The PDK used here is ASAP7 with modified .lib files: the timing, capacitance and power values were changed, while the .lef, .gds and wire RC files are unchanged. All results below are for the modified .lib, and differ from what the original PDK gives.

**src/rtl/br_pkg.sv**
```systemverilog
// Shared definitions for the branch resolve unit: funct3 branch codes and FSM state encoding.
package br_pkg;

  localparam logic [2:0] F3_BEQ  = 3'b000;
  localparam logic [2:0] F3_BNE  = 3'b001;
  localparam logic [2:0] F3_BLT  = 3'b100;
  localparam logic [2:0] F3_BGE  = 3'b101;
  localparam logic [2:0] F3_BLTU = 3'b110;
  localparam logic [2:0] F3_BGEU = 3'b111;

  typedef enum logic [1:0] {
    IDLE     = 2'd0,
    REDIRECT = 2'd1,
    FLUSH    = 2'd2
  } br_state_e;

endpackage

```
**src/rtl/br_cond_decode.sv**
```systemverilog
// Combinational branch-condition decode: comparator select, taken flag and illegal funct3 detect.
module br_cond_decode
  import br_pkg::*;
(
  input  logic [2:0] funct3,
  input  logic       is_branch,
  input  logic       BrEq,
  input  logic       BrLT,
  output logic       taken,
  output logic       BrUn,
  output logic       illegal
);

  assign BrUn = is_branch & funct3[1];

  always_comb begin
    taken   = 1'b0;
    illegal = 1'b0;
    case (funct3)
      F3_BEQ:  taken = BrEq;
      F3_BNE:  taken = !BrEq;
      F3_BLT:  taken = BrLT;
      F3_BGE:  taken = !BrLT;
      F3_BLTU: taken = BrLT;
      F3_BGEU: taken = !BrLT;
      default: illegal = 1'b1;
    endcase
  end

endmodule

```
**src/rtl/branch_resolve_unit.sv**
```systemverilog
// Execute-stage branch resolution with registered PC redirect and timed flush.
// Optional statistics counters are compiled in with BRANCH_STATS_EN.
module branch_resolve_unit
  import br_pkg::*;
#(
  parameter int XLEN         = 32,
  parameter int FLUSH_CYCLES = 2,
  parameter int CNT_W        = 32
) (
  input  logic            clk,
  input  logic            rst_n,
  input  logic            ex_valid,
  output logic            ex_ready,
  input  logic [XLEN-1:0] ex_pc,
  input  logic [2:0]      ex_funct3,
  input  logic            ex_is_branch,
  input  logic            ex_is_jal,
  input  logic            ex_is_jalr,
  input  logic [XLEN-1:0] ex_target,
  input  logic            ex_pred_taken,
  input  logic [XLEN-1:0] ex_pred_target,
  output logic            BrUn,
  input  logic            BrEq,
  input  logic            BrLT,
  output logic            redir_valid,
  input  logic            redir_ready,
  output logic [XLEN-1:0] redir_pc,
  output logic            flush_o,
  output logic            illegal_br
`ifdef BRANCH_STATS_EN
  ,
  input  logic             stat_clr,
  output logic [CNT_W-1:0] stat_branches,
  output logic [CNT_W-1:0] stat_taken,
  output logic [CNT_W-1:0] stat_mispred
`endif
);

  localparam logic [3:0] FLUSH_LOAD = (FLUSH_CYCLES > 0) ? 4'(FLUSH_CYCLES - 1) : 4'd0;

  br_state_e       state, state_next;
  logic [3:0]      flush_cnt;
  logic            cond_taken, cond_illegal;
  logic            sel_jalr, sel_jal, sel_br;
  logic            taken_p0, mispredict_p0, accept_p0;
  logic [XLEN-1:0] target_p0, actual_pc_p0;

  br_cond_decode u_cond (
    .funct3    (ex_funct3),
    .is_branch (ex_is_branch),
    .BrEq      (BrEq),
    .BrLT      (BrLT),
    .taken     (cond_taken),
    .BrUn      (BrUn),
    .illegal   (cond_illegal)
  );

  // Stage p0: resolve outcome against prediction (jalr > jal > branch)
  always_comb begin
    sel_jalr      = ex_is_jalr;
    sel_jal       = !ex_is_jalr & ex_is_jal;
    sel_br        = !ex_is_jalr & !ex_is_jal & ex_is_branch;
    taken_p0      = sel_jalr | sel_jal | (sel_br & cond_taken);
    target_p0     = sel_jalr ? {ex_target[XLEN-1:1], 1'b0} : ex_target;
    actual_pc_p0  = taken_p0 ? target_p0 : ex_pc + XLEN'(4);
    mispredict_p0 = (taken_p0 != ex_pred_taken) | (taken_p0 & (target_p0 != ex_pred_target));
    accept_p0     = ex_valid & ex_ready;
  end

  // Stage p1: redirect FSM and registered outputs
  always_ff @(posedge clk or negedge rst_n) begin
    if (!rst_n) state <= IDLE;
    else        state <= state_next;
  end

  always_comb begin
    state_next = state;
    case (state)
      IDLE:     if (accept_p0 && mispredict_p0) state_next = REDIRECT;
      REDIRECT: if (redir_ready) state_next = (FLUSH_CYCLES > 0) ? FLUSH : IDLE;
      FLUSH:    if (flush_cnt == 4'd0) state_next = IDLE;
      default:  state_next = IDLE;
    endcase
  end

  always_comb begin
    ex_ready    = (state == IDLE);
    redir_valid = (state == REDIRECT);
    flush_o     = (state == FLUSH);
  end

  always_ff @(posedge clk or negedge rst_n) begin
    if (!rst_n) begin
      redir_pc   <= '0;
      flush_cnt  <= 4'd0;
      illegal_br <= 1'b0;
    end else begin
      illegal_br <= accept_p0 & sel_br & cond_illegal;
      if (state == IDLE && accept_p0 && mispredict_p0)
        redir_pc <= actual_pc_p0;
      if (state == REDIRECT && redir_ready)
        flush_cnt <= FLUSH_LOAD;
      else if (state == FLUSH && flush_cnt != 4'd0)
        flush_cnt <= flush_cnt - 4'd1;
    end
  end

`ifdef BRANCH_STATS_EN
  function automatic logic [CNT_W-1:0] sat_inc(input logic [CNT_W-1:0] v);
    return (&v) ? v : v + CNT_W'(1);
  endfunction

  always_ff @(posedge clk or negedge rst_n) begin
    if (!rst_n) begin
      stat_branches <= '0;
      stat_taken    <= '0;
      stat_mispred  <= '0;
    end else if (stat_clr) begin
      stat_branches <= '0;
      stat_taken    <= '0;
      stat_mispred  <= '0;
    end else if (accept_p0) begin
      if (sel_br)        stat_branches <= sat_inc(stat_branches);
      if (taken_p0)      stat_taken    <= sat_inc(stat_taken);
      if (mispredict_p0) stat_mispred  <= sat_inc(stat_mispred);
    end
  end
`endif

endmodule
```
**config.mk**
```make
export PLATFORM = asap7
export DESIGN_NAME = branch_resolve_unit
export DESIGN_NICKNAME = d
export VERILOG_FILES = /design/src/rtl/br_pkg.sv /design/src/rtl/br_cond_decode.sv /design/src/rtl/branch_resolve_unit.sv
export SDC_FILE = /design/constraint.sdc
export NUM_CORES = 1
export LEC_CHECK = 0
export BC_NLDM_LIB_FILES = /design/modified/asap7sc7p5t_AO_RVT_FF_nldm_211120.lib /design/modified/asap7sc7p5t_INVBUF_RVT_FF_nldm_220122.lib /design/modified/asap7sc7p5t_OA_RVT_FF_nldm_211120.lib /design/modified/asap7sc7p5t_SIMPLE_RVT_FF_nldm_211120.lib /design/modified/asap7sc7p5t_SEQ_RVT_FF_nldm_220123.lib
export BUFFER_PORTS_ARGS = -buffer_cell BUFx2_ASAP7_75t_R
export CORE_UTILIZATION = 30
export CORNER = BC
export CTS_CLUSTER_SIZE = 12
export DETAILED_ROUTE_END_ITERATION = 6
export PLACE_DENSITY = 0.65
export SYNTH_ARGS = -nofsm -noshare
export SYNTH_HDL_FRONTEND = slang
export SYNTH_HIERARCHICAL = 1
export SYNTH_MINIMUM_KEEP_SIZE = 0
export SYNTH_SLANG_ARGS = --single-unit
```
**constraint.sdc**
```tcl
# times in ps, capacitances in fF
create_clock -name clk -period 380 [get_ports clk]
set_input_delay 76 -clock clk [delete_from_list [all_inputs] [get_ports clk]]
set_output_delay 76 -clock clk [all_outputs]
set_load 1 [all_outputs]
```
**asap7_excerpts/config.mk**
```make
# From asap7/config.mk (excerpt)
# A value set with ?= is a default, which the design's own settings replace.
export DONT_USE_CELLS          = *x1p*_ASAP7* *xp*_ASAP7*
export DONT_USE_CELLS          += SDF* ICG*
export IO_PLACER_H             ?= M4
export IO_PLACER_V             ?= M5
export PLACE_DENSITY ?= 0.60
export MIN_ROUTING_LAYER       ?= M2
export MIN_CLK_ROUTING_LAYER   ?= M4
export MAX_ROUTING_LAYER       ?= M7
```
**asap7_excerpts/tech.lef**
```lef
# From asap7/lef/asap7_tech_1x_201209.lef (excerpt)
LAYER M1
  TYPE ROUTING ;
  DIRECTION VERTICAL ;
  PITCH 0.036 ;
  WIDTH 0.018 ;
END M1
LAYER M2
  TYPE ROUTING ;
  DIRECTION HORIZONTAL ;
  WIDTH 0.018 ;
  PITCH 0.045 0.036 ;
END M2
LAYER M3
  TYPE ROUTING ;
  DIRECTION VERTICAL ;
  PITCH 0.036 ;
  WIDTH 0.018 ;
END M3
LAYER M4
  TYPE ROUTING ;
  DIRECTION HORIZONTAL ;
  PITCH 0.048 ;
  WIDTH 0.024 ;
END M4
LAYER M5
  TYPE ROUTING ;
  DIRECTION VERTICAL ;
  PITCH 0.048 ;
  WIDTH 0.024 ;
END M5
LAYER M6
  TYPE ROUTING ;
  DIRECTION HORIZONTAL ;
  PITCH 0.064 ;
  WIDTH 0.032 ;
END M6
LAYER M7
  TYPE ROUTING ;
  DIRECTION VERTICAL ;
  PITCH 0.064 ;
  WIDTH 0.032 ;
  TYPE ROUTING ;
  DIRECTION VERTICAL ;
END M7
# From asap7/lef/asap7sc7p5t_28_R_1x_220121a.lef (excerpt)
SITE asap7sc7p5t
  CLASS CORE ;
  SIZE 0.054 BY 0.270 ;
END asap7sc7p5t
```
**asap7_excerpts/setRC.tcl**
```tcl
# From asap7/setRC.tcl (excerpt)
# kohm/um and fF/um, for estimates until the routed wires are extracted.
set_layer_rc -layer M2 -resistance 4.62311E-02 -capacitance 1.84542E-01
set_layer_rc -layer M3 -resistance 3.63251E-02 -capacitance 1.53955E-01
set_layer_rc -layer M4 -resistance 2.03083E-02 -capacitance 1.89434E-01
set_layer_rc -layer M5 -resistance 1.93005E-02 -capacitance 1.71593E-01
set_layer_rc -layer M6 -resistance 1.18619E-02 -capacitance 1.76146E-01
set_layer_rc -layer M7 -resistance 1.25311E-02 -capacitance 1.47030E-01
set_wire_rc -signal -resistance 3.23151E-02 -capacitance 1.73323E-01
set_wire_rc -clock -resistance 5.13971E-02 -capacitance 1.44549E-01
```
**asap7_excerpts/modified/cells.lib**
```liberty
/* modified .lib: these are not the original PDK's values */
/* An excerpt, not the whole library; the values are the modified ones that the flow read. It holds,
   for a selection of cell families, the type with the most instances after synthesis of run 1. It
   also covers part of the worst setup path after layout of run 1. Delay tables are given for some
   arcs of that path, cut to the rows and columns near its slews and loads. Where several tables fit
   an arc's edges, the slowest sets its delay; tables that set no delay on this path are left out.
   The other tables are samples, cut to their first index points. Units and nominal conditions, the
   same in each file, are given once. Other cells, attributes and tables are omitted. */
/* /design/modified/asap7sc7p5t_AO_RVT_FF_nldm_211120.lib (modified) */
library (asap7sc7p5t_AO_RVT_FF_nldm_211120) {
  delay_model : table_lookup;
  capacitive_load_unit (1,ff);
  leakage_power_unit : "1pW";
  time_unit : "1ps";
  voltage_unit : "1V";
  nom_voltage : 0.77;
  lu_table_template (delay_template_7x7_x1) {
    variable_1 : input_net_transition;
    variable_2 : total_output_net_capacitance;
  }
  cell (AO21x1_ASAP7_75t_R) {
    area : 0.08748;
    leakage_power () {
      value : 59.0509;
    }
    pin (Y) {
      direction : output;
      function : "(A1 * A2) + (B)";
      max_capacitance : 46.08;
    }
    pin (A1) {
      direction : input;
      capacitance : 0.489806;
    }
    pin (A2) {
      direction : input;
      capacitance : 0.500997;
    }
    pin (B) {
      direction : input;
      capacitance : 0.501226;
    }
  }
  cell (AOI211x1_ASAP7_75t_R) {
    area : 0.17496;
    pin (Y) {
      direction : output;
      function : "(!A1 * !B * !C) + (!A2 * !B * !C)";
      max_capacitance : 46.08;
      timing () {
        related_pin : "A2";
        timing_sense : negative_unate;
        timing_type : combinational;
        cell_rise (delay_template_7x7_x1) {
          index_1 ("5, 10");
          index_2 ("1.44, 2.88, 5.76");
          values ( \
            "8.83447, 12.806, 20.654", \
            "9.53575, 13.5373, 21.4129" \
          );
        }
      }
    }
    pin (A1) {
      direction : input;
      capacitance : 0.723458;
    }
    pin (A2) {
      direction : input;
      capacitance : 0.78763;
    }
    pin (B) {
      direction : input;
      capacitance : 0.770308;
    }
    pin (C) {
      direction : input;
      capacitance : 0.837147;
    }
  }
}
/* /design/modified/asap7sc7p5t_INVBUF_RVT_FF_nldm_220122.lib (modified) */
library (asap7sc7p5t_INVBUF_RVT_FF_nldm_211120) {
  lu_table_template (delay_template_7x7_x1) {
    variable_1 : input_net_transition;
    variable_2 : total_output_net_capacitance;
  }
  power_lut_template (power_template_7x7_x1) {
    variable_1 : input_transition_time;
    variable_2 : total_output_net_capacitance;
  }
  cell (BUFx2_ASAP7_75t_R) {
    area : 0.0729;
    leakage_power () {
      value : 45.2289;
    }
    pin (Y) {
      direction : output;
      function : "A";
      max_capacitance : 92.16;
    }
    pin (A) {
      direction : input;
      capacitance : 0.669369;
    }
  }
  cell (BUFx3_ASAP7_75t_R) {
    area : 0.08748;
    pin (Y) {
      direction : output;
      function : "A";
      max_capacitance : 92.16;
      timing () {
        related_pin : "A";
        timing_sense : positive_unate;
        timing_type : combinational;
        cell_rise (delay_template_7x7_x1) {
          index_1 ("5, 10, 20");
          index_2 ("23.04, 46.08");
          values ( \
            "26.3656, 43.2917", \
            "27.6021, 44.5256", \
            "29.8351, 46.7714" \
          );
        }
      }
    }
    pin (A) {
      direction : input;
      capacitance : 0.804475;
    }
  }
  cell (INVx1_ASAP7_75t_R) {
    area : 0.04374;
    leakage_power () {
      value : 15.9819;
    }
    pin (Y) {
      direction : output;
      function : "!A";
      max_capacitance : 46.08;
      timing () {
        related_pin : "A";
        timing_sense : negative_unate;
        timing_type : combinational;
        cell_fall (delay_template_7x7_x1) {
          index_1 ("40, 80, 160");
          index_2 ("5.76, 11.52");
          values ( \
            "19.6199, 29.453", \
            "25.6514, 38.1852", \
            "33.0075, 49.9956" \
          );
        }
      }
      internal_power () {
        related_pin : "A";
        rise_power (power_template_7x7_x1) {
          index_1 ("5, 10, 20");
          index_2 ("0.72, 1.44, 2.88");
          values ( \
            "0.129575, 0.13345, 0.13663", \
            "0.124758, 0.12709, 0.129451", \
            "0.126441, 0.127352, 0.128112" \
          );
        }
      }
    }
    pin (A) {
      direction : input;
      capacitance : 0.704227;
    }
  }
}
/* /design/modified/asap7sc7p5t_OA_RVT_FF_nldm_211120.lib (modified) */
library (asap7sc7p5t_OA_RVT_FF_nldm_211120) {
  lu_table_template (delay_template_7x7_x1) {
    variable_1 : input_net_transition;
    variable_2 : total_output_net_capacitance;
  }
  cell (OA21x2_ASAP7_75t_R) {
    area : 0.10206;
    leakage_power () {
      value : 61.5644;
    }
    pin (Y) {
      direction : output;
      function : "(A1 * B) + (A2 * B)";
      max_capacitance : 92.16;
      timing () {
        related_pin : "A2";
        timing_sense : positive_unate;
        timing_type : combinational;
        cell_fall (delay_template_7x7_x1) {
          index_1 ("40, 80");
          index_2 ("23.04, 46.08");
          values ( \
            "32.2159, 48.2828", \
            "36.5137, 52.639" \
          );
        }
      }
    }
    pin (A1) {
      direction : input;
      capacitance : 0.612173;
    }
    pin (A2) {
      direction : input;
      capacitance : 0.642005;
    }
    pin (B) {
      direction : input;
      capacitance : 0.629958;
    }
  }
}
/* /design/modified/asap7sc7p5t_SIMPLE_RVT_FF_nldm_211120.lib (modified) */
library (asap7sc7p5t_SIMPLE_RVT_FF_nldm_250407) {
  lu_table_template (delay_template_7x7) {
    variable_1 : input_net_transition;
    variable_2 : total_output_net_capacitance;
  }
  power_lut_template (power_template_7x7) {
    variable_1 : input_transition_time;
    variable_2 : total_output_net_capacitance;
  }
  cell (AND3x1_ASAP7_75t_R) {
    area : 0.08748;
    cell_leakage_power : 50.2962;
    leakage_power () {
      value : 50.2962;
    }
    pin (Y) {
      direction : output;
      function : "(A * B * C)";
      max_capacitance : 46.08;
      timing () {
        related_pin : "A";
        timing_sense : positive_unate;
        timing_type : combinational;
        cell_rise (delay_template_7x7) {
          index_1 ("5, 10, 20");
          index_2 ("0.72, 1.44, 2.88");
          values ( \
            "9.13961, 10.625, 13.1615", \
            "9.86824, 11.3454, 13.8779", \
            "11.3126, 12.7975, 15.338" \
          );
        }
      }
    }
    pin (A) {
      direction : input;
      capacitance : 0.542257;
    }
    pin (B) {
      direction : input;
      capacitance : 0.508331;
    }
    pin (C) {
      direction : input;
      capacitance : 0.535696;
    }
  }
  cell (NAND2x1_ASAP7_75t_R) {
    area : 0.08748;
    cell_leakage_power : 70.8321;
    leakage_power () {
      value : 70.8321;
    }
    pin (Y) {
      direction : output;
      function : "(!A) + (!B)";
      max_capacitance : 46.08;
    }
    pin (A) {
      direction : input;
      capacitance : 0.852394;
    }
    pin (B) {
      direction : input;
      capacitance : 0.853634;
    }
  }
  cell (NAND2x2_ASAP7_75t_R) {
    area : 0.1458;
    pin (Y) {
      direction : output;
      function : "(!A) + (!B)";
      max_capacitance : 92.16;
      timing () {
        related_pin : "A";
        timing_sense : negative_unate;
        timing_type : combinational;
        cell_rise (delay_template_7x7) {
          index_1 ("40, 80");
          index_2 ("23.04, 46.08");
          values ( \
            "43.5032, 70.7051", \
            "55.9886, 83.2601" \
          );
        }
      }
    }
    pin (A) {
      direction : input;
      capacitance : 1.65828;
    }
    pin (B) {
      direction : input;
      capacitance : 1.75519;
    }
  }
  cell (NOR2x1_ASAP7_75t_R) {
    area : 0.08748;
    cell_leakage_power : 44.038;
    leakage_power () {
      value : 44.038;
    }
    pin (Y) {
      direction : output;
      function : "(!A * !B)";
      max_capacitance : 46.08;
      timing () {
        related_pin : "A";
        timing_sense : negative_unate;
        timing_type : combinational;
        cell_rise (delay_template_7x7) {
          index_1 ("5, 10");
          index_2 ("0.72, 1.44, 2.88");
          values ( \
            "5.90341, 7.54702, 10.7617", \
            "6.96379, 8.65986, 11.8906" \
          );
        }
      }
    }
    pin (A) {
      direction : input;
      capacitance : 0.860658;
    }
    pin (B) {
      direction : input;
      capacitance : 0.87231;
    }
  }
  cell (OR4x1_ASAP7_75t_R) {
    area : 0.10206;
    cell_leakage_power : 55.9979;
    leakage_power () {
      value : 55.9979;
    }
    pin (Y) {
      direction : output;
      function : "(A) + (B) + (C) + (D)";
      max_capacitance : 46.08;
      timing () {
        related_pin : "A";
        timing_sense : positive_unate;
        timing_type : combinational;
        cell_rise (delay_template_7x7) {
          index_1 ("5, 10, 20");
          index_2 ("0.72, 1.44, 2.88");
          values ( \
            "8.25666, 9.96144, 13.1586", \
            "9.4364, 11.1432, 14.3498", \
            "11.0626, 12.8035, 16.0373" \
          );
        }
      }
    }
    pin (A) {
      direction : input;
      capacitance : 0.617514;
    }
    pin (B) {
      direction : input;
      capacitance : 0.576826;
    }
    pin (C) {
      direction : input;
      capacitance : 0.575594;
    }
    pin (D) {
      direction : input;
      capacitance : 0.592616;
    }
  }
  cell (TIEHIx1_ASAP7_75t_R) {
    area : 0.04374;
    cell_leakage_power : 0.639986;
    leakage_power () {
      value : 0.639986;
    }
    pin (H) {
      direction : output;
      function : "1";
    }
  }
  cell (XNOR2x2_ASAP7_75t_R) {
    area : 0.16038;
    cell_leakage_power : 114.23;
    leakage_power () {
      value : 114.23;
    }
    pin (Y) {
      direction : output;
      function : "(A * B) + (!A * !B)";
      max_capacitance : 92.16;
      internal_power () {
        related_pin : "B";
        rise_power (power_template_7x7) {
          index_1 ("5, 10, 20");
          index_2 ("1.44, 2.88");
          values ( \
            "1.2172, 1.23641", \
            "1.20557, 1.22363", \
            "1.19852, 1.21694" \
          );
        }
      }
    }
    pin (A) {
      direction : input;
      capacitance : 0.822502;
    }
    pin (B) {
      direction : input;
      capacitance : 0.770898;
    }
  }
  cell (XOR2x1_ASAP7_75t_R) {
    area : 0.17496;
    pin (Y) {
      direction : output;
      function : "(A * !B) + (!A * B)";
      max_capacitance : 46.08;
      timing () {
        related_pin : "A";
        timing_sense : positive_unate;
        timing_type : combinational;
        when : "!B";
        cell_fall (delay_template_7x7) {
          index_1 ("5, 10");
          index_2 ("0.72, 1.44");
          values ( \
            "10.6436, 11.5893", \
            "11.3865, 12.3292" \
          );
        }
      }
    }
    pin (A) {
      direction : input;
      capacitance : 1.29234;
    }
    pin (B) {
      direction : input;
      capacitance : 1.28966;
    }
  }
}
/* /design/modified/asap7sc7p5t_SEQ_RVT_FF_nldm_220123.lib (modified) */
library (asap7sc7p5t_SEQ_RVT_FF_nldm_220123) {
  lu_table_template (delay_template_7x7) {
    variable_1 : input_net_transition;
    variable_2 : total_output_net_capacitance;
  }
  power_lut_template (passive_power_template_7x1) {
    variable_1 : input_transition_time;
  }
  cell (DFFASRHQNx1_ASAP7_75t_R) {
    area : 0.37908;
    leakage_power () {
      value : 135.376;
    }
    pin (QN) {
      direction : output;
      function : "IQN";
      max_capacitance : 46.08;
      timing () {
        related_pin : "CLK";
        timing_sense : non_unate;
        timing_type : rising_edge;
        cell_rise (delay_template_7x7) {
          index_1 ("5, 10, 20");
          index_2 ("0.72, 1.44");
          values ( \
            "20.3191, 22.2617", \
            "21.1525, 23.1006", \
            "22.6417, 24.5901" \
          );
        }
      }
    }
    pin (CLK) {
      direction : input;
      capacitance : 0.583656;
      internal_power () {
        when : "(!D * !RESETN * !SETN * !QN)";
        rise_power (passive_power_template_7x1) {
          index_1 ("5, 10, 20");
          values ( \
            "0.25422, 0.250542, 0.246979" \
          );
        }
      }
    }
    pin (D) {
      direction : input;
      capacitance : 0.723178;
    }
    pin (RESETN) {
      direction : input;
      capacitance : 0.931374;
    }
    pin (SETN) {
      direction : input;
      capacitance : 1.35077;
    }
    ff (IQN,IQNN) {
      clear : "!SETN";
      clocked_on : "CLK";
      next_state : "!D";
      preset : "!RESETN";
    }
  }
}
```
# results with the modified .lib
* Word level (Yosys, flattened, before mapping)
Cells that the tools add are included.
Operators by class: $add $sub $neg 2, equal/unequal tests 12, multiplexer cells 10, bitwise gates (word level) 12, reduce and logical (&&, ||, !) cells 18
Operator list (count):
- $add 32x3->32 const B | 1
- $mux 32 | 1
- $ne 32x32->1 | 1
- $eq 3x3->1 const B | 4
- $and 1x1->1 | 9
- $mux 4 | 2
- $mux 2 | 3
- $ne 2x1->1 const B | 3
- $pmux 2 s3 | 1
- $reduce_or 6->1 | 1
- $logic_and 1x1->1 | 5
- $logic_not 1->1 | 4
- $logic_not 4->1 | 1
- $pmux 1 s4 | 1
- $reduce_bool 4->1 | 1
- $reduce_or 2->1 | 2
- $sub 4x1->4 const B | 1
- $eq 3x1->1 const B | 1
- $logic_not 3->1 | 1
- $or 1x1->1 | 3
- $reduce_and 3->1 | 1
- $eq 2x1->1 const B | 1
- $eq 2x2->1 const B | 1
- $logic_not 2->1 | 1
- other kinds (3) | 4
Word-level totals: flip-flop bits (word level) 39, input port bits 109, output and inout bits 37, word-level logic and storage cells 58

* Logic depth before layout (Yosys ltp)
Gate-level depths: netlist of run 1.
word-level depth 10, mapped depth 10, mapped depth without buffers 8

* Cells and area by module
The synthesis of run 1 kept the hierarchy.
Modules (own cells, without submodules):
- branch_resolve_unit | times used 1, cells each 378, area an instance 47.268 sq um, sequential area each 14.784 sq um
- br_cond_decode | times used 1, cells each 7, area an instance 0.802 sq um, sequential area each 0.000 sq um

* Least setup slack after synthesis of run 1
No wires, ideal clock.
path type in2reg, from in BrEq, to reg redir_pc[30], library setup time 8.0 ps, arrival time 241.5 ps, data required time 372.0 ps, path slack 130.5 ps, cell stages on the path 10, buffers on the path 2, cells stage by stage XOR2x1 > AO22x2 > AOI211x1 > OR4x1 > OR5x1 > OR3x2 > NAND2x2 > BUFx3 > AO32x1 > BUFx2
Between the ends: word-level cells in the longest chain between the ends 7, elaborated cells on any way between the ends 9, classes of those cells 1 x eq/ne; 2 x mux; 4 x bitwise; 2 x reduce/logical
Ends and longest elaborated chain:
- start: declaration | line branch_resolve_unit.sv:23 | input logic BrEq,
- $logic_not 1->1 | line br_cond_decode.sv:21 | F3_BNE: taken = !BrEq;
- $pmux 1 s4 * | line br_cond_decode.sv:19 | case (funct3)
- via cond_taken | line branch_resolve_unit.sv:43 | logic cond_taken, cond_illegal;
- $and 1x1->1 * | line branch_resolve_unit.sv:63 | taken_p0 = sel_jalr | sel_jal | (sel_br & cond_taken);
- $or 1x1->1 * | line branch_resolve_unit.sv:63
- $ne 1x1->1 or $and 1x1->1 (tied branches) | line branch_resolve_unit.sv:66 | mispredict_p0 = (taken_p0 != ex_pred_taken) | (taken_p0 & (target_p0 != ex_pred_target));
- $or 1x1->1 | line branch_resolve_unit.sv:66
- $logic_and 1x1->1 | line branch_resolve_unit.sv:99 | if (state == IDLE && accept_p0 && mispredict_p0)
- end signal: assignment | line branch_resolve_unit.sv:100 | redir_pc <= actual_pc_p0;
- end: declaration | line branch_resolve_unit.sv:27 | output logic [XLEN-1:0] redir_pc,
The timed path passes the listed nets; every way through them passes the cells marked *. A chain may end at the register's enable or synchronous reset.

* Worst setup path after layout of run 1
from in ex_funct3[0], to reg redir_pc[27]
Between the ends: word-level cells in the longest chain between the ends 8, elaborated cells on any way between the ends 16, classes of those cells 6 x eq/ne; 2 x mux; 4 x bitwise; 4 x reduce/logical
Ends and longest elaborated chain:
- start: declaration | line branch_resolve_unit.sv:15 | input logic [2:0] ex_funct3,
- $eq 3x3->1 | line br_cond_decode.sv:19
- $reduce_or 2->1 (no line)
- $pmux 1 s4 * | line br_cond_decode.sv:19
- via cond_taken | line branch_resolve_unit.sv:43
- $and 1x1->1 * | line branch_resolve_unit.sv:63
- $or 1x1->1 * | line branch_resolve_unit.sv:63
- $ne 1x1->1 or $and 1x1->1 (tied branches) | line branch_resolve_unit.sv:66
- $or 1x1->1 | line branch_resolve_unit.sv:66
- $logic_and 1x1->1 | line branch_resolve_unit.sv:99
Marked as above.

* Cells and area after synthesis of run 1, for the excerpt's cell types
Cells by type:
- INVx1 | count 70, area 3.062 sq um
- DFFASRHQNx1 | count 39, area 14.784 sq um
- AND3x1 | count 33, area 2.887 sq um
- OA21x2 | count 23, area 2.347 sq um
- XNOR2x2 | count 20, area 3.208 sq um
- AO21x1 | count 20, area 1.750 sq um
- BUFx2 | count 20, area 1.458 sq um
- NOR2x1 | count 16, area 1.400 sq um
- NAND2x1 | count 11, area 0.962 sq um
- OR4x1 | count 8, area 0.816 sq um
- AOI211x1 | count 2, area 0.350 sq um
- XOR2x1 | count 2, area 0.350 sq um
- BUFx3 | count 2, area 0.175 sq um
- NAND2x2 | count 1, area 0.146 sq um
- TIEHIx1 | count 1, area 0.044 sq um
- types not in the excerpt (17) | count 117, area 14.332 sq um
- all cells | count 385, area 48.070 sq um

* Slew, load and delay along the final worst setup path of run 1
Extracted parasitics: loads include the wires, and delays are computed at the effective capacitance, not at the whole load.
Launch: path type in2reg, arrival at the input port 76.0 ps
Arc by arc:
- BUFx2 | pins A to Y, edges fall to fall, input wire delay 0.1 ps, input slew 0.2 ps, load 2.68 fF, cell delay 11.3 ps, arrival at the output 87.4 ps
- XOR2x1 | pins A to Y, edges fall to fall, input wire delay 0.2 ps, input slew 8.4 ps, load 0.64 fF, cell delay 11.0 ps, arrival at the output 98.6 ps
- AO22x2 | pins B1 to Y, edges fall to fall, input wire delay 0.1 ps, input slew 5.4 ps, load 1.41 fF, cell delay 13.5 ps, arrival at the output 112.2 ps
- AOI211x1 | pins A2 to Y, edges fall to rise, input wire delay 0.3 ps, input slew 6.1 ps, load 1.64 fF, cell delay 9.5 ps, arrival at the output 121.9 ps
- BUFx3 | pins A to Y, edges rise to rise, input wire delay 0.2 ps, input slew 15.2 ps, load 43.23 fF, cell delay 27.6 ps, arrival at the output 149.7 ps
- INVx1 | pins A to Y, edges rise to fall, input wire delay 15.6 ps, input slew 95.8 ps, load 10.42 fF, cell delay 36.5 ps, arrival at the output 201.8 ps
- OA21x2 | pins A2 to Y, edges fall to fall, input wire delay 1.4 ps, input slew 56.4 ps, load 25.53 fF, cell delay 33.4 ps, arrival at the output 236.5 ps
- NAND2x2 | pins A to Y, edges fall to rise, input wire delay 1.5 ps, input slew 45.0 ps, load 25.55 fF, cell delay 46.0 ps, arrival at the output 283.9 ps
- AO22x1 | pins A2 to Y, edges rise to rise, input wire delay 6.3 ps, input slew 82.2 ps, load 0.99 fF, cell delay 22.4 ps, arrival at the output 312.6 ps
End of the path: arrival time 312.7 ps, data required time 407.6 ps, path slack 94.9 ps

# results with the modified .lib
==> results of run 1 <==
metrics by stage:
stage / worst slack [ps] / utilization [%] / total power, mW
detailed placement: 64.7 / 39.3 / 0.575
floorplan: 130 / - / 0.465
finish: 94.9 / 39.9 / 0.665
global route: 89.1 / 39.9 / 0.695
CTS: 100 / 39.9 / 0.667
global placement: 66.6 / 39.3 / 0.571
final timing paths:
check,cells after the start,to,start
worst max-delay path,9,redir_pc[27],ex_funct3[0]
worst min-delay path,1,redir_pc[2],redir_pc[2]
worst max register to register,4,redir_pc[27],state[1]
worst min register to register,1,redir_pc[2],redir_pc[2]
max in group asynchronous,1,redir_pc[9],rst_n
min in group asynchronous,1,redir_pc[21],rst_n
synthesized netlist by cell type:
master / count / area [sq um]
NAND2x2: 1 / 0.146
OR3x2: 1 / 0.102
OA21x2: 23 / 2.35
INVx1: 70 / 3.06
DFFASRHQNx1: 39 / 14.8
AO32x1: 7 / 0.816
AO21x1: 20 / 1.75
BUFx2: 20 / 1.46
OR2x2: 4 / 0.350
AO221x1: 2 / 0.292
OR5x1: 1 / 0.117
AND5x1: 5 / 0.583
AO222x2: 1 / 0.175
AOI21x1: 19 / 2.22
TIEHIx1: 1 / 0.0437
XOR2x2: 18 / 2.89
OR3x1: 1 / 0.0875
BUFx3: 2 / 0.175
AOI211x1: 2 / 0.350
AND3x1: 33 / 2.89
AO22x1: 16 / 2.10
OR4x1: 8 / 0.816
OA211x2: 4 / 0.467
XNOR2x2: 20 / 3.21
XOR2x1: 2 / 0.350
AND2x2: 12 / 1.05
AND4x1: 14 / 1.43
NAND2x1: 11 / 0.962
AO22x2: 1 / 0.146
NOR2x1: 16 / 1.40
OAI21x1: 3 / 0.350
OAI22x1: 8 / 1.17
power groups by stage:
stage | clock [mW] | sequential [mW] | combinational [mW]
5_1_grt | 0.0994 | 0.239 | 0.357
3_3_place_gp | 0 | 0.237 | 0.334
3_5_place_dp | 0 | 0.238 | 0.337
4_1_cts | 0.0942 | 0.235 | 0.338
6_report | 0.0939 | 0.235 | 0.336
2_1_floorplan | 0 | 0.231 | 0.234
per-layer routing:
metal,vias to the layer above,part of all wire [%]
M7,-,0
M4,119,8.3
M5,0,11
M6,0,0
M2,2247,35
M1,1611,-
M3,316,46
area by class of cell:
class	instances	area share [%]
Multi-Input combinational cell	253	45.8
Sequential cell	39	23.7
Timing Repair Buffer	146	17.1
Inverter	70	4.91
Tap cell	92	4.30
Tie cell	39	2.74
Clock buffer	8	1.43
cell families after synthesis:
kind of cell | after synthesis | share of synthesized area (%)
buf+inv | 92 | 9.77
other cells | 1 | 0.0910
xor+xnor | 40 | 13.4
compound gates | 106 | 25.3
simple gates | 107 | 20.7
flops | 39 | 30.8
state kept, by name, summed over array words and instances (netlist names):
register	count
state	2
redir_pc	32
flush_cnt	4
illegal_br	1
placed cells by master (no fill, tap or decap), drive strengths merged:
master / n
BUF: 154
INV: 70
DFFASRHQN: 39
TIEHI: 39
AND3: 33
OA21: 23
XNOR2: 20
AO21: 20
XOR2: 20
AOI21: 19
AO22: 17
NOR2: 16
AND4: 14
AND2: 12
NAND2: 12
OAI22: 8
OR4: 8
AO32: 7
AND5: 5
OR2: 4
OA211: 4
OAI21: 3
AOI211: 2
AO221: 2
OR3: 2
AO222: 1
OR5: 1
==> impl_metrics.toml, run 1 <==
[sta]
slew_headroom_pct = 59.6
fin_crit_sh_pct = 75.0
holdWs_ps = 21.9
skew_ps = 1.31
rsz0062_at_grt = "false"
fin_crit_ps = 285
setup_viol = 0
setup_tns_ps = 0
tightest_slew_ps = 129
report.final.slew_viol_count = 0
finalHoldViolCount = 0
fmax_mhz = 3510

[global_routing]
grt_use_m4_pct = 2.42
overflow = 0
top_usage_layer = "M2"
grt_pass1_wl_um = 2180
grt_max_degree = 54
grt_pass1_vias = 4207
grt.m3_usage_pct = 15.9
grt_util_all_layers_pct = 8.30
grt_use_m2_pct = 16.8

[worst_setup_path]
r2r_setup_slack_ps = 235
critPathRequiredTime_ps = 408
arrival_ps = 313
slowest_stage = "NAND2x2"
max_stage_delay_ps = 46
critPathBufInv = 3
cp-end-kind = "flop"
critical_path_peak_fanout = 53
path_delay_family = "compound AO/OA/AOI/OAI gates"
cp-start-kind = "input port"
path_cells = "BUFx2 -> XOR2x1 -> AO22x2 -> AOI211x1 -> BUFx3 -> INVx1 -> OA21x2 -> NAND2x2 -> AO22x1"
critPathKind = "in2reg"

[logic_synthesis]
avgSynthCellArea_sq_um = 0.125
yosysSeqAreaShare_pct = 30.8
netlist_area_sq_um = 48.1
yosys_warnings = 33
yosysUniqueCellTypes = 32
ys_ff_latch = 39
synthCells = 385

[place]
gp_congestion = 0.649
place_area_sq_um = 61.4
hpwl_um = 1240
dp_cells = 639
placement.io_buffers = 145

[drt]
wl_per_cell_um = 2.23
drtIter0Drc = 70
dr.pass1.iters = 4
routed_wl_um = 1450
dr_total_vias = 4293
wl_m4_um = 120
m3_length_um = 670
m2Wirelength_um = 500
ant_nets = 0
drt-vias-per-instance = 6.64
drc_errors = 0

[cts]
hold_buffers = 0
tritoncts = "done"
clkLatencyLatePin_ps = 35
post_cts_resized = 0
ctsRootBufferMaster = "BUFx4"
htree_levels = 2
cts.clk_slew.worst_paths_ps = 16
clockBufferDepth = 2
cts.sinks = 39
cts_made_buffers = 5
cts_setup_buffers = 0

[cells_and_area]
stdcell_count = 647
area.growth.synth_to_final_pct = 29.7
fin_nets = 663
drive_gt1_share_pct = 43.1
final_cell_area_sq_um = 62.3
regArea_sq_um = 14.8
fill_cells = 829
multi_input_comb_area_sq_um = 28.5
antenna_cells = 0

[die]
rows = 46
start_util_pct = 30.8
coreArea_sq_um = 156
fp.dieH_um = 14.7
dieArea_sq_um = 215
ios = 146
die_x_um = 14.7

[power]
power.internal_mw = 0.390
cellLeakagePower_nw = 22.4
ir_drop_uv = 2420
swShare_pct = 41.3
seqPwrFrac_pct = 35.3
power.switching_mw = 0.274
power.share.clock_pct = 14.1
combinationalPowerShare_pct = 50.6
p_per_area_nw_per_um2 = 10700

[outcome]
outcome = "completed"

[flow_run]
maxCapViolations = 0

[min_path]
hp-class = "reg2reg"
(Power assumes the default switching activity.)
==> run 2, diff against run 1 <==
PLACE_DENSITY = 0.67   (was 0.65)
clock period = 260 ps   (was 380 ps; I/O delays follow)
# results with the modified .lib
==> impl_metrics.toml, run 2 (synthesis gave the netlist of run 1 again) <==
[outcome]
outcome = "completed"

[power]
cellLeakagePower_nw = 22.7
power.internal_mw = 0.575
swShare_pct = 41.1
combinationalPowerShare_pct = 51.0
ir_drop_uv = 3150
seqPwrFrac_pct = 35.1
power.share.clock_pct = 13.9
total_power_mw = 0.976
p_per_area_nw_per_um2 = 15600
power.switching_mw = 0.401

[die]
dieArea_sq_um = 215
fp.dieH_um = 14.7
ios = 146
coreArea_sq_um = 156
rows = 46
start_util_pct = 30.8
die_x_um = 14.7

[global_routing]
grt_pass1_wl_um = 2150
overflow = 0
grt_util_all_layers_pct = 8.10
grt_max_degree = 53
grt_pass1_vias = 4140

[cts]
ctsRootBufferMaster = "BUFx4"
cts_made_buffers = 5
cts.clk_slew.worst_paths_ps = 15
cts_setup_buffers = 0
post_cts_resized = 0
clkLatencyLatePin_ps = 35
cts.sinks = 39
clockBufferDepth = 2
htree_levels = 2
tritoncts = "done"
hold_buffers = 0

[sta]
setup_viol = 0
rsz0062_at_grt = "false"
slew_headroom_pct = 60.4
fin_crit_ps = 202
setup_tns_ps = 0
finalHoldViolCount = 0
fmax_mhz = 4960
skew_ps = 1.92
tightest_slew_ps = 127
report.final.slew_viol_count = 0
fin_crit_sh_pct = 77.6

[worst_setup_path]
cp-start-kind = "input port"
critPathRequiredTime_ps = 292
slowest_stage = "OR5x1"
cp-end-kind = "flop"
critPathKind = "in2reg"
critPathLaunch = "ex_funct3[0]"
path_cells = "BUFx2 -> XOR2x1 -> AO22x2 -> AOI211x1 -> OR4x1 -> OR5x1 -> OR3x2 -> BUFx3 -> OA211x2 -> AO21x1"
arrival_ps = 234
critical_path_peak_fanout = 33
max_stage_delay_ps = 26
rr_startpoint = "state[1]"

[drt]
drc_errors = 0
wl_per_cell_um = 2.18
routed_wl_um = 1420
m2Wirelength_um = 483
drt-vias-per-instance = 6.43
ant_nets = 0
drtIter0Drc = 75
wl_m4_um = 170
m3_length_um = 647
dr_total_vias = 4189
dr.pass1.iters = 3

[min_path]
hp-class = "reg2reg"
hold_path_startpoint = "redir_pc[16]"

[cells_and_area]
stdcell_count = 651
final_cell_area_sq_um = 62.7
final_util_pct = 40.1
reg_top3 = "redir_pc: 32 flops, flush_cnt: 4 flops, state: 2 flops"
drive_gt1_share_pct = 43.5
largest_register_ffs = 32
regMostFlops = "redir_pc"
area.growth.synth_to_final_pct = 30.5
final_cell_mix = "BUFx2 (146), INVx1 (70), DFFASRHQNx1 (39), TIEHIx1 (39), AND3x1 (33)"
antenna_cells = 0
fin_nets = 667
final_common_cell = "BUFx2"

[place]
gp_congestion = 0.587
placement.io_buffers = 145
dp_cells = 643
place_area_sq_um = 61.8
hpwl_um = 1230

[flow_run]
maxCapViolations = 0
run 2: layer usage:
metal / share of wire [%] / GRT usage (%)
M2: 34 / 16.6
M3: 46 / 15.7
M4: 12 / 3.15
M5: 8.1 / 4.29
M6: 0 / 0
M7: 0 / 0
run 2: metrics by stage:
stage,hold WS (ps),setup slack [ps]
after floorplan,20.8,34.5
after global placement,21.9,30.9
after detailed placement,22.1,28.4
after CTS,22.1,63.5
after global routing,22.7,54.7
final,21.8,58.3
run 2: final timing paths:
kind / slack (ps) / end / cells after the start
worst max-delay path: 58 / redir_pc[20] / 10
worst min-delay path: 22 / redir_pc[16] / 1
worst max register to register: 132 / redir_pc[22] / 6
worst min register to register: 22 / redir_pc[16] / 1
max in group asynchronous: 189 / redir_pc[3] / 1
min in group asynchronous: 45 / redir_pc[20] / 1
run 2: area by class of cell:
cell class	count	area, sq um
clock buffer	8	0.933
fill	848	93.5
inverter	70	3.06
multi-input combinational	253	28.5
sequential	39	14.8
tap	92	2.68
tie	39	1.71
timing repair buffer	150	11.0
run 2: power by group through the flow:
stage,clock network (mW),logic [mW],registers [mW]
floorplan,0,0.342,0.337
global placement,0,0.492,0.346
detailed placement,0,0.499,0.349
CTS,0.137,0.500,0.344
global route,0.143,0.527,0.349
finish,0.136,0.497,0.343
run 2: worst max-delay path, delay by kind of cell:
family | cells | cell delay [ps]
xor gates and xnor gates | 1 | 9
AOI/OAI and AO/OA | 4 | 61
buffers and inverters | 2 | 32
and+or+nand+nor | 3 | 71
==> run 3, diff against run 2 <==
PLACE_DENSITY = 0.65   (was 0.67)
clock period = 200 ps   (was 260 ps; I/O delays follow)
# results with the modified .lib
==> impl_metrics.toml, run 3 (synthesis gave the netlist of run 1 again) <==
[place]
gp_congestion = 0.592
place_ws_ps = -3.57
placement.io_buffers = 145
hpwl_um = 1250

[cells_and_area]
antenna_cells = 0
fin_nets = 671
final_cell_mix = "BUFx2 (147), INVx1 (70), DFFASRHQNx1 (39), TIEHIx1 (39), AND3x1 (33)"
regMostFlops = "redir_pc"
area.growth.synth_to_final_pct = 31.5
final_util_pct = 40.4
reg_top3 = "redir_pc: 32 flops, flush_cnt: 4 flops, state: 2 flops"
final_common_cell = "BUFx2"
largest_register_ffs = 32
drive_gt1_share_pct = 43.9

[worst_setup_path]
arrival_ps = 203
critPathRequiredTime_ps = 232
critical_path_peak_fanout = 20
cp-start-kind = "input port"
cp-end-kind = "flop"
critPathKind = "in2reg"

[cts]
htree_levels = 2
cts_setup_buffers = 0
cts_made_buffers = 5
tritoncts = "done"
clockBufferDepth = 2
clkLatencyLatePin_ps = 36
cts.sinks = 39
ctsRootBufferMaster = "BUFx4"
hold_buffers = 0
cts.clk_slew.worst_paths_ps = 15
post_cts_resized = 0

[sta]
report.final.slew_viol_count = 0
tightest_slew_ps = 125
slew_headroom_pct = 60.8
fin_crit_sh_pct = 85.7
rsz0062_at_grt = "false"
fin_crit_ps = 171
setup_viol = 0
skew_ps = 2.56
fin_ws_ps = 28.6
finalHoldViolCount = 0
fmax_mhz = 5840

[power]
total_power_mw = 1.28
power.internal_mw = 0.752
combinationalPowerShare_pct = 51.4
seqPwrFrac_pct = 34.8
power.switching_mw = 0.526
p_per_area_nw_per_um2 = 20200
power.share.clock_pct = 13.8
cellLeakagePower_nw = 23.1
ir_drop_uv = 4950
swShare_pct = 41.1

[min_path]
hp-class = "in2reg"

[drt]
dr.pass1.iters = 4
wl_m4_um = 159
routed_wl_um = 1420
m3_length_um = 631
wl_per_cell_um = 2.17
drc_errors = 0
ant_nets = 0
drtIter0Drc = 82
m2Wirelength_um = 505
drt-vias-per-instance = 6.61
dr_total_vias = 4330

[die]
ios = 146
die_x_um = 14.7
fp.dieH_um = 14.7
rows = 46
coreArea_sq_um = 156
start_util_pct = 30.8
dieArea_sq_um = 215

[global_routing]
grt_max_degree = 40
overflow = 0
grt_pass1_wl_um = 2140
grt_util_all_layers_pct = 8.05
grt_pass1_vias = 4061

[outcome]
outcome = "completed"

[flow_run]
maxCapViolations = 0
==> run 3: changes by cell type in the layout (fill, tap and decap cells not counted), sizes merged <==
cell,previous run,this run
BUF,158,162
==> run 3: cell type report <==
class,count,area [sq um]
Clock buffer,8,0.889
Fill cell,838,93.1
Inverter,70,3.06
Multi-Input combinational cell,253,28.5
Sequential cell,39,14.8
Tap cell,92,2.68
Tie cell,39,1.71
Timing Repair Buffer,154,11.5
==> run 3: final timing paths <==
path,end,from,cells after the start,slack (ps)
hold reg to reg,redir_pc[15],redir_pc[15],1,22
setup reg to reg,redir_pc[5],state[1],5,69
setup / recovery,redir_pc[5],ex_funct3[0],10,29
min in group asynchronous,redir_pc[21],rst_n,1,31
hold / removal,illegal_br,ex_is_branch,2,17
max in group asynchronous,redir_pc[4],rst_n,1,143
==> run 3: worst max-delay path: stages <==
cell and delay [ps]:
BUFx2 11, XOR2x1 9, AO22x2 12, AOI211x1 13, OR4x1 22, OR5x1 21
OR3x2 22, NAND2x2 24, BUFx6f 18, AOI21x1 5
==> run 3: metal layers <==
metal / share of wire (%) / GRT usage [%]
M3: 44 / 14.8
M5: 8.9 / 4.67
M6: 0 / 0
M7: 0 / 0
M2: 35 / 17.7
M4: 11 / 2.55
==> run 3: per-stage QoR <==
step	TNS (ps)	cell area, sq um	std cells	hold slack, ps
detailed placement	-61.9	62.3	647	22.1
finish	0	63.2	655	16.8
CTS	0	63.2	655	16.4
global placement	-19.5	62.3	647	21.7
floorplan	-27.6	49.8	423	20.8
global route	0	63.2	655	15.7
==> run 3: power by group through the flow <==
stage               logic [mW]  registers, mW  clock network (mW)
floorplan                0.448          0.438                   0
global placement         0.653          0.451                   0
detailed placement       0.663          0.453                   0
CTS                      0.664          0.447               0.177
global route             0.695          0.454               0.185
finish                   0.657          0.445               0.176
